[src/rtl/xmodem_loader.sv]
// XMODEM-checksum receiver: pops bytes from the UART RX FIFO, packs payload
// little-endian into NB_DATA-bit words, writes them to instruction memory and
// answers each block with ACK/NAK through the UART TX path.
module xmodem_loader #(
  parameter int NB_DATA        = 32,
  parameter int NB_UART_DATA   = 8,
  parameter int NB_ADDR        = 6,
  parameter int BLOCK_SIZE     = 128,
  parameter int NB_TIMEOUT     = 24,
  parameter int TIMEOUT_CYCLES = 10000000
) (
  input  logic                    clk,
  input  logic                    i_rst,
  input  logic                    i_en,
  input  logic [NB_UART_DATA-1:0] i_rx_data,
  input  logic                    i_rx_empty,
  output logic                    o_rx_rd,
  output logic                    o_tx_wr,
  output logic [NB_UART_DATA-1:0] o_tx_data,
  output logic                    o_tx_start,
  input  logic                    i_tx_done,
  output logic                    o_mem_we,
  output logic [NB_ADDR-1:0]      o_mem_addr,
  output logic [NB_DATA-1:0]      o_mem_wdata,
  output logic                    o_busy,
  output logic                    o_done,
  output logic                    o_error,
  output logic [7:0]              o_blk_count
);
  localparam int BPW    = NB_DATA / 8;
  localparam int WPB    = BLOCK_SIZE / BPW;
  localparam int BSEL_W = (BPW > 1) ? $clog2(BPW) : 1;
  localparam int WC_W   = $clog2(WPB + 1);
  localparam int BC_W   = $clog2(BLOCK_SIZE + 1);
  localparam logic [7:0] SOH = 8'h01, EOT = 8'h04, CAN = 8'h18;
  localparam logic [7:0] ACK = 8'h06, NAK = 8'h15;

  typedef enum logic [3:0] {
    S_WAIT_HDR, S_BLK, S_BLKN, S_DATA, S_CKSUM,
    S_RESP_WR, S_RESP_START, S_RESP_WAIT, S_DONE, S_ABORT
  } state_t;

  state_t                 state_q, state_d;
  logic                   pop, pop_q, consume, tmo_hit;
  logic                   accept, dup, ovf;
  logic [7:0]             rx_byte, blk_q, blkn_q, exp_q, sum_q, blk_cnt_q;
  logic [7:0]             resp_q, resp_d;
  logic                   eot_q, eot_d;
  logic [BC_W-1:0]        byte_cnt_q;
  logic [BSEL_W-1:0]      bsel_q;
  logic [WC_W-1:0]        word_cnt_q;
  logic [31:0]            blk_base_q, addr_full;
  logic [BPW-1:0][7:0]    word_q, word_nx;
  logic [NB_TIMEOUT-1:0]  tmo_q;
  logic                   busy_q, done_q, err_q, we_q;
  logic [NB_ADDR-1:0]     addr_q;
  logic [NB_DATA-1:0]     wdata_q;

  assign rx_byte = i_rx_data[7:0];

  // Pop gating, timeout detection, checksum verdict and word assembly.
  always_comb begin
    consume   = (state_q inside {S_WAIT_HDR, S_BLK, S_BLKN, S_DATA, S_CKSUM});
    // pop_q blocks the cycle after a pop so the FIFO empty flag can settle
    pop       = consume && i_en && !i_rx_empty && !pop_q && !i_rst;
    tmo_hit   = consume && i_en && !pop && (tmo_q == NB_TIMEOUT'(TIMEOUT_CYCLES - 1));
    accept    = pop && (state_q == S_CKSUM) && (blkn_q == ~blk_q) &&
                (rx_byte == sum_q) && (blk_q == exp_q);
    dup       = pop && (state_q == S_CKSUM) && (blkn_q == ~blk_q) &&
                (rx_byte == sum_q) && (blk_q == exp_q - 8'd1);
    addr_full = blk_base_q + 32'(word_cnt_q);
    ovf       = |addr_full[31:NB_ADDR];
    word_nx   = word_q;
    word_nx[bsel_q] = rx_byte;
  end

  // Next-state: byte-driven protocol walk; a timeout anywhere in the
  // receive path forces a NAK and resynchronises on the next header.
  always_comb begin
    state_d = state_q;
    resp_d  = resp_q;
    eot_d   = eot_q;
    if (i_en) begin
      case (state_q)
        S_WAIT_HDR: if (pop) begin
          if (rx_byte == SOH)      state_d = S_BLK;
          else if (rx_byte == EOT) begin state_d = S_RESP_WR; resp_d = ACK; eot_d = 1'b1; end
          else if (rx_byte == CAN) state_d = S_ABORT;
        end
        S_BLK:        if (pop) state_d = S_BLKN;
        S_BLKN:       if (pop) state_d = S_DATA;
        S_DATA:       if (pop && byte_cnt_q == BC_W'(BLOCK_SIZE - 1)) state_d = S_CKSUM;
        S_CKSUM: if (pop) begin
          state_d = S_RESP_WR;
          resp_d  = (accept || dup) ? ACK : NAK;
          eot_d   = 1'b0;
        end
        S_RESP_WR:    state_d = S_RESP_START;
        S_RESP_START: state_d = S_RESP_WAIT;
        S_RESP_WAIT:  if (i_tx_done) state_d = eot_q ? S_DONE : S_WAIT_HDR;
        default: ;
      endcase
      if (tmo_hit) begin
        state_d = S_RESP_WR;
        resp_d  = NAK;
        eot_d   = 1'b0;
      end
    end
  end

  // State and response registers.
  always_ff @(posedge clk) begin
    if (i_rst) begin
      state_q <= S_WAIT_HDR;
      resp_q  <= 8'h00;
      eot_q   <= 1'b0;
    end else begin
      state_q <= state_d;
      resp_q  <= resp_d;
      eot_q   <= eot_d;
    end
  end

  // Datapath: header capture, checksum, word packing, memory writes,
  // block sequencing, timeout counter and sticky status flags.
  always_ff @(posedge clk) begin
    if (i_rst) begin
      pop_q      <= 1'b0;
      tmo_q      <= '0;
      blk_q      <= 8'h00;
      blkn_q     <= 8'h00;
      exp_q      <= 8'd1;
      sum_q      <= 8'h00;
      blk_cnt_q  <= 8'h00;
      byte_cnt_q <= '0;
      bsel_q     <= '0;
      word_cnt_q <= '0;
      blk_base_q <= '0;
      word_q     <= '0;
      busy_q     <= 1'b0;
      done_q     <= 1'b0;
      err_q      <= 1'b0;
      we_q       <= 1'b0;
      addr_q     <= '0;
      wdata_q    <= '0;
    end else begin
      pop_q <= pop;
      we_q  <= 1'b0;
      if (pop || tmo_hit)      tmo_q <= '0;
      else if (i_en && consume) tmo_q <= tmo_q + NB_TIMEOUT'(1);
      if (pop) begin
        case (state_q)
          S_WAIT_HDR: begin
            if (rx_byte == SOH) begin
              busy_q     <= 1'b1;
              byte_cnt_q <= '0;
              bsel_q     <= '0;
              word_cnt_q <= '0;
              sum_q      <= 8'h00;
            end else if (rx_byte == CAN) begin
              err_q  <= 1'b1;
              busy_q <= 1'b0;
            end
          end
          S_BLK:  blk_q  <= rx_byte;
          S_BLKN: blkn_q <= rx_byte;
          S_DATA: begin
            sum_q      <= sum_q + rx_byte;
            byte_cnt_q <= byte_cnt_q + BC_W'(1);
            word_q     <= word_nx;
            if (bsel_q == BSEL_W'(BPW - 1)) begin
              bsel_q     <= '0;
              word_cnt_q <= word_cnt_q + WC_W'(1);
              // only the expected block may touch memory; duplicates never overwrite
              if (blk_q == exp_q) begin
                if (ovf) err_q <= 1'b1;
                else begin
                  we_q    <= 1'b1;
                  addr_q  <= addr_full[NB_ADDR-1:0];
                  wdata_q <= word_nx;
                end
              end
            end else begin
              bsel_q <= bsel_q + BSEL_W'(1);
            end
          end
          S_CKSUM: if (accept) begin
            exp_q      <= exp_q + 8'd1;
            blk_base_q <= blk_base_q + 32'(WPB);
            blk_cnt_q  <= blk_cnt_q + 8'd1;
          end
          default: ;
        endcase
      end
      if (i_en && state_q == S_RESP_WAIT && i_tx_done && eot_q) begin
        done_q <= 1'b1;
        busy_q <= 1'b0;
      end
    end
  end

  assign o_rx_rd     = pop;
  assign o_tx_wr     = !i_rst && i_en && (state_q == S_RESP_WR);
  assign o_tx_start  = !i_rst && i_en && (state_q == S_RESP_START);
  assign o_tx_data   = NB_UART_DATA'(resp_q);
  assign o_mem_we    = we_q;
  assign o_mem_addr  = addr_q;
  assign o_mem_wdata = wdata_q;
  assign o_busy      = busy_q;
  assign o_done      = done_q;
  assign o_error     = err_q;
  assign o_blk_count = blk_cnt_q;
endmodule

[config.mk]
export PLATFORM = asap7
export DESIGN_NAME = xmodem_loader
export DESIGN_NICKNAME = d
export VERILOG_FILES = /design/src/rtl/xmodem_loader.sv
export SDC_FILE = /design/constraint.sdc
export NUM_CORES = 1
export LEC_CHECK = 0
export BUFFER_PORTS_ARGS = -buffer_cell BUFx4_ASAP7_75t_R
export CORE_UTILIZATION = 42
export CORNER = BC
export DETAILED_ROUTE_END_ITERATION = 7
export GPL_TIMING_DRIVEN = 0
export PLACE_DENSITY = 0.65
export SETUP_SLACK_MARGIN = 5.0
export SLEW_MARGIN = 20
export SYNTH_ARGS = -nofsm -noshare
export SYNTH_HDL_FRONTEND = slang
export SYNTH_SLANG_ARGS = --single-unit
[constraint.sdc]
# times in ps, capacitances in fF
create_clock -name clk -period 420 [get_ports clk]
set_input_delay 21 -clock clk [delete_from_list [all_inputs] [get_ports clk]]
set_output_delay 21 -clock clk [all_outputs]
set_load 10 [all_outputs]
==> flow_summary.html, run 1 <==
<table>
<tr><th>Metric</th><th>Value</th></tr>
<tr><th colspan="2">STA</th></tr>
<tr><td>Time the worst path needs with I/O delays and setup</td><td>332 ps</td></tr>
<tr><td>Clock Skew</td><td>6.29 ps</td></tr>
<tr><td>Final hold vios</td><td>0</td></tr>
<tr><td>Slew @ Worst Pin</td><td>roughly 68 ps</td></tr>
<tr><td>Final max-slew violation count</td><td>0</td></tr>
<tr><td>Slew headroom</td><td>0.789</td></tr>
<tr><td>Maximum clock rate</td><td>about 3000 MHz</td></tr>
<tr><td>Setup repair after global routing missed its margin</td><td>no</td></tr>
<tr><td>Finish-stage setup viols</td><td>0</td></tr>
<tr><td>Period utilisation layout</td><td>0.791</td></tr>
<tr><td>TNS Setup</td><td>0 ps</td></tr>
<tr><th colspan="2">Clock tree</th></tr>
<tr><td>Number of CTS-inserted buffers</td><td>17</td></tr>
<tr><td>Root buffer selected by CTS</td><td>BUFx4_ASAP7_75t_R</td></tr>
<tr><td>Source-to-sink clock delay at the later pin of the worst-skew pair</td><td>67 ps</td></tr>
<tr><td>Total number of H-tree levels</td><td>4</td></tr>
<tr><td>Clock tree sinks</td><td>190</td></tr>
<tr><td>CTS Hold Bufs</td><td>3</td></tr>
<tr><td>Post-CTS setup buffer count</td><td>0</td></tr>
<tr><td>Number of gates resized after cts</td><td>0</td></tr>
<tr><td>Largest buffer count on any clock path</td><td>2</td></tr>
<tr><td>Clock-pin transition on the worst setup and hold timing paths</td><td>~16 ps</td></tr>
<tr><td>CTS tree</td><td>done</td></tr>
<tr><th colspan="2">Route</th></tr>
<tr><td>Sum of routed wire length over all layers</td><td>roughly 3500 um</td></tr>
<tr><td>Detail Route Antenna Nets</td><td>0</td></tr>
<tr><td>Vias post-DR</td><td>between 10000 and 15000</td></tr>
<tr><td>M2 wire length</td><td>about 1400 um</td></tr>
<tr><td>Number of optimization iterations in the first detailed-route pass</td><td>4</td></tr>
<tr><td>Via count normalized by instance count</td><td>~7.7</td></tr>
<tr><td>Detail-routed net length per standard cell</td><td>between 2 and 2.5 um</td></tr>
<tr><td>DRC violation count after routing</td><td>0</td></tr>
<tr><td>Initial DRC Count</td><td>just over 300</td></tr>
<tr><td>M3 wirelength from detailed routing</td><td>1720 um</td></tr>
<tr><td>Routed M4 length</td><td>305 um</td></tr>
<tr><th colspan="2">Floorplan</th></tr>
<tr><td>Starting Density</td><td>0.424</td></tr>
<tr><td>Die span in x</td><td>roughly 22 um</td></tr>
<tr><td>Floorplan row count</td><td>72</td></tr>
<tr><td>Die footprint</td><td>465 um2</td></tr>
<tr><td>Count of boundary I/O pins</td><td>74</td></tr>
<tr><td>Vertical die dimension</td><td>21.6 um</td></tr>
<tr><td>Core footprint</td><td>379 um2</td></tr>
<tr><th colspan="2">Placement</th></tr>
<tr><td>Inst Count DP</td><td>around 1500</td></tr>
<tr><td>Post-DP HPWL</td><td>between 2000 and 3000 um</td></tr>
<tr><td>RD Place Congestion</td><td>0.573</td></tr>
<tr><td>Quantity of I/O buffers inserted on ports</td><td>68</td></tr>
<tr><th colspan="2">Yosys</th></tr>
<tr><td>Proportion of register bits with asynchronous set or reset after synthesis</td><td>0</td></tr>
<tr><td>Ys flop type</td><td>DFFHQNx1_ASAP7_75t_R</td></tr>
<tr><td>Distinct cell type count after synthesis</td><td>45</td></tr>
<tr><td>Post-synthesis sequential element count</td><td>190</td></tr>
<tr><td>Number of instances in the synthesized netlist</td><td>1262</td></tr>
<tr><td>Most frequently used cell type in the post-synthesis netlist</td><td>DFFHQNx1_ASAP7_75t_R</td></tr>
<tr><td>Synth top area share</td><td>0.345</td></tr>
<tr><td>Synthesized area per cell</td><td>between 0.1 and 0.15 um2</td></tr>
<tr><td>Sequential fraction of the synthesis area</td><td>0.345</td></tr>
<tr><td>Post-Syn Area</td><td>between 150 and 200 um2</td></tr>
<tr><td>Yosys synthesis warning count</td><td>1</td></tr>
<tr><td>Biggest area contributors in the synthesized netlist</td><td>DFFHQNx1_ASAP7_75t_R 34%, NAND2x1_ASAP7_75t_R 4.5%, OR5x1_ASAP7_75t_R 4.5%</td></tr>
<tr><td>Library cell with the largest summed area after synthesis</td><td>DFFHQNx1_ASAP7_75t_R</td></tr>
<tr><td>Leading post-synthesis cells by instance count</td><td>190 x DFFHQNx1_ASAP7_75t_R, 110 x INVx1_ASAP7_75t_R, 86 x BUFx2_ASAP7_75t_R</td></tr>
<tr><th colspan="2">Finish</th></tr>
<tr><td>Layout net count</td><td>roughly 1400</td></tr>
<tr><td>Area growth, synth to finish</td><td>11.4%</td></tr>
<tr><td>FF/Latch Area</td><td>roughly 55 um2</td></tr>
<tr><td>Ratio of cells with drive above 1 in the final layout</td><td>0.377</td></tr>
<tr><td>Footprint of the multi-input gates</td><td>approximately 90 um2</td></tr>
<tr><td>Antenna diode count</td><td>0</td></tr>
<tr><td>Final Util</td><td>0.472</td></tr>
<tr><td>Fillers</td><td>1970</td></tr>
<tr><td>Count of non-filler cells in the finished layout</td><td>between 1500 and 2000</td></tr>
<tr><th colspan="2">Global routing</th></tr>
<tr><td>Number of global-route vias before repair</td><td>a little over 10000</td></tr>
<tr><td>Global-route wire length before repair</td><td>5360 um</td></tr>
<tr><td>Largest net degree at the start of global routing</td><td>17</td></tr>
<tr><td>Sum of overflow across all layers after global routing</td><td>0</td></tr>
<tr><td>Global routing usage summed across all routing layers</td><td>0.0913</td></tr>
<tr><th colspan="2">Setup path</th></tr>
<tr><td>Launching element of the worst setup path</td><td>blk_base_q[5]$_SDFFE_PP0P_</td></tr>
<tr><td>Worst Reg2Reg Path Length in Cells</td><td>10</td></tr>
<tr><td>Critical Path Sink</td><td>o_mem_wdata[27]$_SDFFE_PP0P_</td></tr>
<tr><td>Reg-to-reg critical path endpoint</td><td>o_mem_wdata[27]$_SDFFE_PP0P_</td></tr>
<tr><td>Signal arrival time at the worst endpoint</td><td>388 ps</td></tr>
<tr><td>Setup slack of the worst register-to-register path</td><td>88 ps</td></tr>
<tr><td>Crit path max fanout</td><td>10</td></tr>
<tr><td>Type of destination of the critical path</td><td>register</td></tr>
<tr><td>Kind of critical path</td><td>register to register</td></tr>
<tr><td>Worst reg2reg path startpoint</td><td>blk_base_q[5]$_SDFFE_PP0P_</td></tr>
<tr><td>Worst EP required</td><td>approximately 480 ps</td></tr>
<tr><td>Type of element launching the critical path</td><td>register</td></tr>
<tr><th colspan="2">Pwr</th></tr>
<tr><td>Worst IR Drop VDD</td><td>around 3.5 mV</td></tr>
<tr><td>Ratio of total power to cell area</td><td>roughly 8000 nW/um2</td></tr>
<tr><td>Reported leakage power</td><td>about 130 nW</td></tr>
<tr><th colspan="2">Job</th></tr>
<tr><td>Maxcap violations</td><td>0</td></tr>
<tr><th colspan="2">Outcome</th></tr>
<tr><td>Status</td><td>complete, no violations</td></tr>
<tr><th colspan="2">Min path</th></tr>
<tr><td>Hold WC Path Type</td><td>input pin to register</td></tr>
</table>
==> kinds of logic after synthesis <==
family / count (synthesis) / synth area share
compound gates: 241 / 0.168
xor+xnor: 78 / 0.0781
fa+ha+maj: 9 / 0.00871
buf+inv: 217 / 0.0853
flops: 190 / 0.345
other cells: 1 / 0.000272
simple gates: 526 / 0.315
==> routing by layer <==
layer  share of wire  GRT usage  vias to the layer above
M1                 -          -                     4595
M3              0.49      0.185                      639
M6                 0          0                        0
M2              0.40      0.217                     6380
M7                 0          0                        -
M4             0.088     0.0225                       58
M5             0.016     0.0186                        0
==> power by group <==
part / internal [mW] / total [mW] / leakage, nW / switching (mW)
Clock: 0.416 / 0.692 / 6.26 / 0.276
Combinational: 0.0184 / 0.0580 / 87.8 / 0.0394
Sequential: 0.682 / 0.683 / 31.3 / 0.000830
Total: 1.12 / 1.43 / 125 / 0.316
==> worst min path at each step <==
stage               cells past startpoint  slack [ps]                      start                         to
floorplan                               1          35  o_tx_data[2]$_SDFFE_PP0P_  o_tx_data[2]$_SDFFE_PP0P_
CTS                                     4           2                      i_rst      sum_q[7]$_SDFFE_PP0P_
global route                            4           2                      i_rst      sum_q[7]$_SDFFE_PP0P_
finish                                  4           3                      i_rst      sum_q[7]$_SDFFE_PP0P_
global placement                        1          36  o_tx_data[2]$_SDFFE_PP0P_  o_tx_data[2]$_SDFFE_PP0P_
detailed placement                      1          37  o_tx_data[2]$_SDFFE_PP0P_  o_tx_data[2]$_SDFFE_PP0P_
==> area by class of cell <==
class,count,share of cell area
clock buffer,26,0.0333
sequential,190,0.310
tap,144,0.0235
buffer,107,0.0497
multi-input combinational,854,0.512
tie,4,0.000978
inverter,110,0.0269
timing repair buffer,71,0.0400
clock inverter,6,0.00440
==> worst max-delay path: stages, from the launching register on <==
cell                  delay [ps]
DFFHQNx1_ASAP7_75t_R          39
BUFx6f_ASAP7_75t_R            18
OR4x1_ASAP7_75t_R             31
BUFx3_ASAP7_75t_R             23
OR4x2_ASAP7_75t_R             43
NOR3x1_ASAP7_75t_R            18
XNOR2x2_ASAP7_75t_R           27
OR5x2_ASAP7_75t_R             51
BUFx6f_ASAP7_75t_R            23
OR5x1_ASAP7_75t_R             34
OAI21x1_ASAP7_75t_R            7
==> registers in the layout (all words and copies together) (netlist names), 8 cells and up <==
name         flops
blk_base_q      27
blk_q            8
blkn_q           8
byte_cnt_q       8
exp_q            8
o_blk_count      8
o_mem_wdata     32
sum_q            8
tmo_q           24
word_q          32
==> through the flow <==
stage | power [mW] | cell area, um2 | worst slack, ps | hold slack (ps)
after floorplan | 0.747 | 161 | 116 | 35.3
after global placement | 0.763 | 172 | 92.0 | 36.5
after detailed placement | 0.763 | 172 | 88.8 | 37.0
after CTS | 1.44 | 179 | 90.6 | 2.19
after global routing | 1.46 | 179 | 79.9 | 1.98
final | 1.43 | 179 | 87.9 | 2.76
==> cell usage in the layout (no fill, tap or decap), types with 3 or more instances in the layout <==
| cell | netlist | final |
|---|---|---|
| BUFx3_ASAP7_75t_R | 7 | 7 |
| AND2x2_ASAP7_75t_R | 49 | 49 |
| INVx1_ASAP7_75t_R | 110 | 110 |
| FAx1_ASAP7_75t_R | 3 | 3 |
| AO21x1_ASAP7_75t_R | 49 | 49 |
| DFFHQNx1_ASAP7_75t_R | 190 | 190 |
| AND4x1_ASAP7_75t_R | 15 | 15 |
| AO22x1_ASAP7_75t_R | 3 | 3 |
| OA211x2_ASAP7_75t_R | 57 | 57 |
| BUFx2_ASAP7_75t_R | 86 | 91 |
| NOR2x1_ASAP7_75t_R | 48 | 48 |
| NAND2x1_ASAP7_75t_R | 83 | 83 |
| BUFx12_ASAP7_75t_R | 0 | 3 |
| BUFx6f_ASAP7_75t_R | 13 | 13 |
| TIELOx1_ASAP7_75t_R | 1 | 4 |
| OA21x2_ASAP7_75t_R | 41 | 41 |
| BUFx4_ASAP7_75t_R | 0 | 69 |
| OR4x1_ASAP7_75t_R | 49 | 49 |
| OAI21x1_ASAP7_75t_R | 54 | 54 |
| AND3x1_ASAP7_75t_R | 62 | 62 |
| NAND3x1_ASAP7_75t_R | 3 | 3 |
| AND5x1_ASAP7_75t_R | 18 | 18 |
| AOI21x1_ASAP7_75t_R | 17 | 17 |
| OR2x2_ASAP7_75t_R | 65 | 65 |
| BUFx24_ASAP7_75t_R | 0 | 4 |
| AOI211x1_ASAP7_75t_R | 6 | 6 |
| XOR2x2_ASAP7_75t_R | 31 | 31 |
| OA22x2_ASAP7_75t_R | 5 | 5 |
| OR3x1_ASAP7_75t_R | 57 | 57 |
| NOR3x1_ASAP7_75t_R | 10 | 10 |
| BUFx10_ASAP7_75t_R | 0 | 16 |
| MAJx2_ASAP7_75t_R | 6 | 6 |
| XNOR2x2_ASAP7_75t_R | 44 | 44 |
| OR5x1_ASAP7_75t_R | 62 | 62 |
Note: power is estimated with default switching activity, not from simulation.
==> run 2, diff against run 1 <==
--- a/config.mk
+++ b/config.mk
@@ -10,7 +10,7 @@
 export CORNER = BC
 export DETAILED_ROUTE_END_ITERATION = 7
 export GPL_TIMING_DRIVEN = 0
-export PLACE_DENSITY = 0.65
+export PLACE_DENSITY = 0.67
 export SETUP_SLACK_MARGIN = 5.0
 export SLEW_MARGIN = 20
 export SYNTH_ARGS = -nofsm -noshare
==> constraint.sdc (replaced) <==
# times in ps, capacitances in fF
create_clock -name clk -period 300 [get_ports clk]
set_input_delay 15 -clock clk [delete_from_list [all_inputs] [get_ports clk]]
set_output_delay 15 -clock clk [all_outputs]
set_load 10 [all_outputs]
==> flow_summary.html, run 2 (synthesis gave the netlist of run 1 again) <==
<table>
<tr><th>Metric</th><th>Value</th></tr>
<tr><th colspan="2">Global routing</th></tr>
<tr><td>Global routing usage summed across all routing layers</td><td>0.0937</td></tr>
<tr><td>Largest net degree at the start of global routing</td><td>19</td></tr>
<tr><td>Number of global-route vias before repair</td><td>10615</td></tr>
<tr><td>Sum of overflow across all layers after global routing</td><td>0</td></tr>
<tr><td>Global-route wire length before repair</td><td>approximately 5500 um</td></tr>
<tr><th colspan="2">Setup path</th></tr>
<tr><td>Type of destination of the critical path</td><td>register</td></tr>
<tr><td>Crit path max fanout</td><td>6</td></tr>
<tr><td>Worst Reg2Reg Path Length in Cells</td><td>11</td></tr>
<tr><td>Signal arrival time at the worst endpoint</td><td>roughly 370 ps</td></tr>
<tr><td>Type of element launching the critical path</td><td>register</td></tr>
<tr><td>Worst reg2reg path startpoint</td><td>blk_base_q[7]$_SDFFE_PP0P_</td></tr>
<tr><td>Kind of critical path</td><td>register to register</td></tr>
<tr><td>Worst EP required</td><td>around 360 ps</td></tr>
<tr><td>Setup slack of the worst register-to-register path</td><td>-17 ps</td></tr>
<tr><td>Reg-to-reg critical path endpoint</td><td>o_mem_wdata[7]$_SDFFE_PP0P_</td></tr>
<tr><th colspan="2">Pwr</th></tr>
<tr><td>Combinational share of power</td><td>0.042</td></tr>
<tr><td>Clk network pwr share</td><td>0.471</td></tr>
<tr><td>Portion of total power attributed to sequential cells</td><td>0.487</td></tr>
<tr><td>Internal power component</td><td>1.48 mW</td></tr>
<tr><td>Reported leakage power</td><td>138 nW</td></tr>
<tr><td>Net switching fraction of the power</td><td>0.243</td></tr>
<tr><td>Worst IR Drop VDD</td><td>around 4.5 mV</td></tr>
<tr><td>Net Switching</td><td>~480 uW</td></tr>
<tr><td>Ratio of total power to cell area</td><td>between 10000 and 15000 nW/um2</td></tr>
<tr><th colspan="2">Min path</th></tr>
<tr><td>Worst min-delay path endpoint</td><td>sum_q[6]$_SDFFE_PP0P_</td></tr>
<tr><td>Hold WC Path Type</td><td>input pin to register</td></tr>
<tr><td>Min-Delay Path Depth</td><td>4</td></tr>
<tr><td>Worst Min Path Start</td><td>i_rx_data[6]</td></tr>
<tr><th colspan="2">Placement</th></tr>
<tr><td>Quantity of I/O buffers inserted on ports</td><td>68</td></tr>
<tr><td>RD Place Congestion</td><td>roughly 0.60</td></tr>
<tr><td>Post-DP HPWL</td><td>between 2000 and 3000 um</td></tr>
<tr><td>Pre-CTS WS</td><td>-24.2 ps</td></tr>
<tr><th colspan="2">STA</th></tr>
<tr><td>Period utilisation layout</td><td>1.06</td></tr>
<tr><td>Setup repair after global routing missed its margin</td><td>yes</td></tr>
<tr><td>Slew headroom</td><td>0.770</td></tr>
<tr><td>Maximum clock rate</td><td>roughly 3200 MHz</td></tr>
<tr><td>Final worst hold slack</td><td>between 3 and 4 ps</td></tr>
<tr><td>Time the worst path needs with I/O delays and setup</td><td>about 320 ps</td></tr>
<tr><td>Slew @ Worst Pin</td><td>roughly 74 ps</td></tr>
<tr><td>Final hold vios</td><td>0</td></tr>
<tr><td>Clock Skew</td><td>5.71 ps</td></tr>
<tr><td>Final worst setup slack</td><td>-17.1 ps</td></tr>
<tr><td>Finish-stage setup viols</td><td>30</td></tr>
<tr><td>TNS Setup</td><td>-347 ps</td></tr>
<tr><td>Final max-slew violation count</td><td>0</td></tr>
<tr><th colspan="2">Floorplan</th></tr>
<tr><td>Vertical die dimension</td><td>21.6 um</td></tr>
<tr><td>Count of boundary I/O pins</td><td>between 70 and 80</td></tr>
<tr><td>Die span in x</td><td>between 20 and 25 um</td></tr>
<tr><td>Floorplan row count</td><td>72</td></tr>
<tr><td>Die footprint</td><td>around 460 um2</td></tr>
<tr><td>Core footprint</td><td>between 300 and 400 um2</td></tr>
<tr><td>Starting Density</td><td>0.424</td></tr>
<tr><th colspan="2">Route</th></tr>
<tr><td>Vias post-DR</td><td>~12000</td></tr>
<tr><td>Sum of routed wire length over all layers</td><td>approximately 3600 um</td></tr>
<tr><td>Detail Route Antenna Nets</td><td>0</td></tr>
<tr><td>Via count normalized by instance count</td><td>between 7 and 8</td></tr>
<tr><td>Initial DRC Count</td><td>approximately 350</td></tr>
<tr><td>Number of optimization iterations in the first detailed-route pass</td><td>4</td></tr>
<tr><td>Detail-routed net length per standard cell</td><td>2.26 um</td></tr>
<tr><td>DRC violation count after routing</td><td>0</td></tr>
<tr><th colspan="2">Outcome</th></tr>
<tr><td>Status</td><td>finished with violations</td></tr>
<tr><td>Violations in the final reports</td><td>setup timing</td></tr>
<tr><th colspan="2">Finish</th></tr>
<tr><td>Ratio of cells with drive above 1 in the final layout</td><td>0.421</td></tr>
<tr><td>Commonest cells after routing, fill and taps aside</td><td>184 x DFFHQNx1_ASAP7_75t_R, 109 x INVx1_ASAP7_75t_R, 87 x BUFx2_ASAP7_75t_R</td></tr>
<tr><td>Commonest non-fill, non-tap cell in the layout</td><td>DFFHQNx1_ASAP7_75t_R</td></tr>
<tr><td>Area growth, synth to finish</td><td>16.2%</td></tr>
<tr><td>Layout net count</td><td>between 1000 and 1500</td></tr>
<tr><td>Final Util</td><td>0.493</td></tr>
<tr><td>Antenna diode count</td><td>0</td></tr>
<tr><th colspan="2">Clock tree</th></tr>
<tr><td>Source-to-sink clock delay at the later pin of the worst-skew pair</td><td>about 68 ps</td></tr>
<tr><td>Largest buffer count on any clock path</td><td>2</td></tr>
<tr><td>Clock-pin transition on the worst setup and hold timing paths</td><td>about 14 ps</td></tr>
<tr><td>Total number of H-tree levels</td><td>4</td></tr>
<tr><td>Root buffer selected by CTS</td><td>BUFx4_ASAP7_75t_R</td></tr>
<tr><td>Clock tree sinks</td><td>between 150 and 200</td></tr>
<tr><td>CTS tree</td><td>done</td></tr>
<tr><td>Number of CTS-inserted buffers</td><td>17</td></tr>
<tr><th colspan="2">Job</th></tr>
<tr><td>Maxcap violations</td><td>0</td></tr>
</table>
run 2: changes by cell type in the layout (fill, tap and decap cells not counted), sizes merged:
cell and change:
BUF +68, CKINVDC +2, INV +3
run 2: power by group through the flow:
stage,clock network (mW),registers [mW],logic (mW)
after floorplan,0,0.989,0.0570
after global placement,0,0.989,0.0793
after detailed placement,0,0.989,0.0797
after CTS,0.931,0.956,0.0821
after global routing,0.960,0.954,0.0866
final,0.924,0.955,0.0827
run 2: worst max path at each step:
stage	start	endpoint	cells past startpoint	slack [ps]
after detailed placement	state_q[3]$_SDFFE_PP0P_	o_mem_wdata[26]$_SDFFE_PP0P_	10	-24
after global routing	blk_base_q[7]$_SDFFE_PP0P_	o_mem_wdata[7]$_SDFFE_PP0P_	11	-25
after global placement	blk_base_q[18]$_SDFFE_PP0P_	o_mem_wdata[7]$_SDFFE_PP0P_	9	-23
after CTS	blk_base_q[8]$_SDFFE_PP0P_	o_mem_wdata[15]$_SDFFE_PP0P_	11	-13
final	blk_base_q[7]$_SDFFE_PP0P_	o_mem_wdata[7]$_SDFFE_PP0P_	11	-17
after floorplan	blk_base_q[10]$_SDFFE_PP0P_	o_mem_wdata[1]$_SDFFE_PP0P_	10	-1
run 2: area by class of cell:
| class | instances | area, um2 |
|---|---|---|
| fillers | 1913 | 192 |
| multi-input cells | 854 | 91.9 |
| flip-flops and latches | 190 | 55.5 |
| repair buffers | 146 | 14.1 |
| plain buffers | 105 | 9.08 |
| clock buffers | 21 | 4.91 |
| inverters | 110 | 4.83 |
| well taps | 144 | 4.20 |
| clock inverters | 11 | 1.91 |
| tie cells | 4 | 0.175 |
run 2: timing repair:
item,in CTS,in global routing
pin swaps,19,18
cloned,5,0
endpoints found under the hold margin,9,1
gates resized for setup,31,10
hold buffers,7,1
setup buffers,39,26
setup endpoints to repair,50,43
run 2: through the flow:
step / power, mW / area [um2] / cells
after detailed placement: 1.07 / 172 / 1477
after floorplan: 1.05 / 161 / 1265
after global routing: 2.00 / 187 / 1585
after global placement: 1.07 / 172 / 1477
final: 1.96 / 187 / 1585
after CTS: 1.97 / 184 / 1559
run 2: critical path, cell delays in order (launching register included):
cell and delay (ps):
DFFHQNx1_ASAP7_75t_R 44, OR4x1_ASAP7_75t_R 35, BUFx6f_ASAP7_75t_R 18, BUFx2_ASAP7_75t_R 17
OR3x1_ASAP7_75t_R 25, AO22x1_ASAP7_75t_R 20, OR5x1_ASAP7_75t_R 29, OR5x2_ASAP7_75t_R 37
BUFx6f_ASAP7_75t_R 17, BUFx6f_ASAP7_75t_R 17, OR5x1_ASAP7_75t_R 35, OAI21x1_ASAP7_75t_R 7
run 2: per-layer routing:
metal | track usage | wire length, um
M2 | 0.225 | 1410
M3 | 0.190 | 1770
M4 | 0.0207 | 325
M5 | 0.0199 | 69
M6 | 0 | 2
M7 | 0 | 0
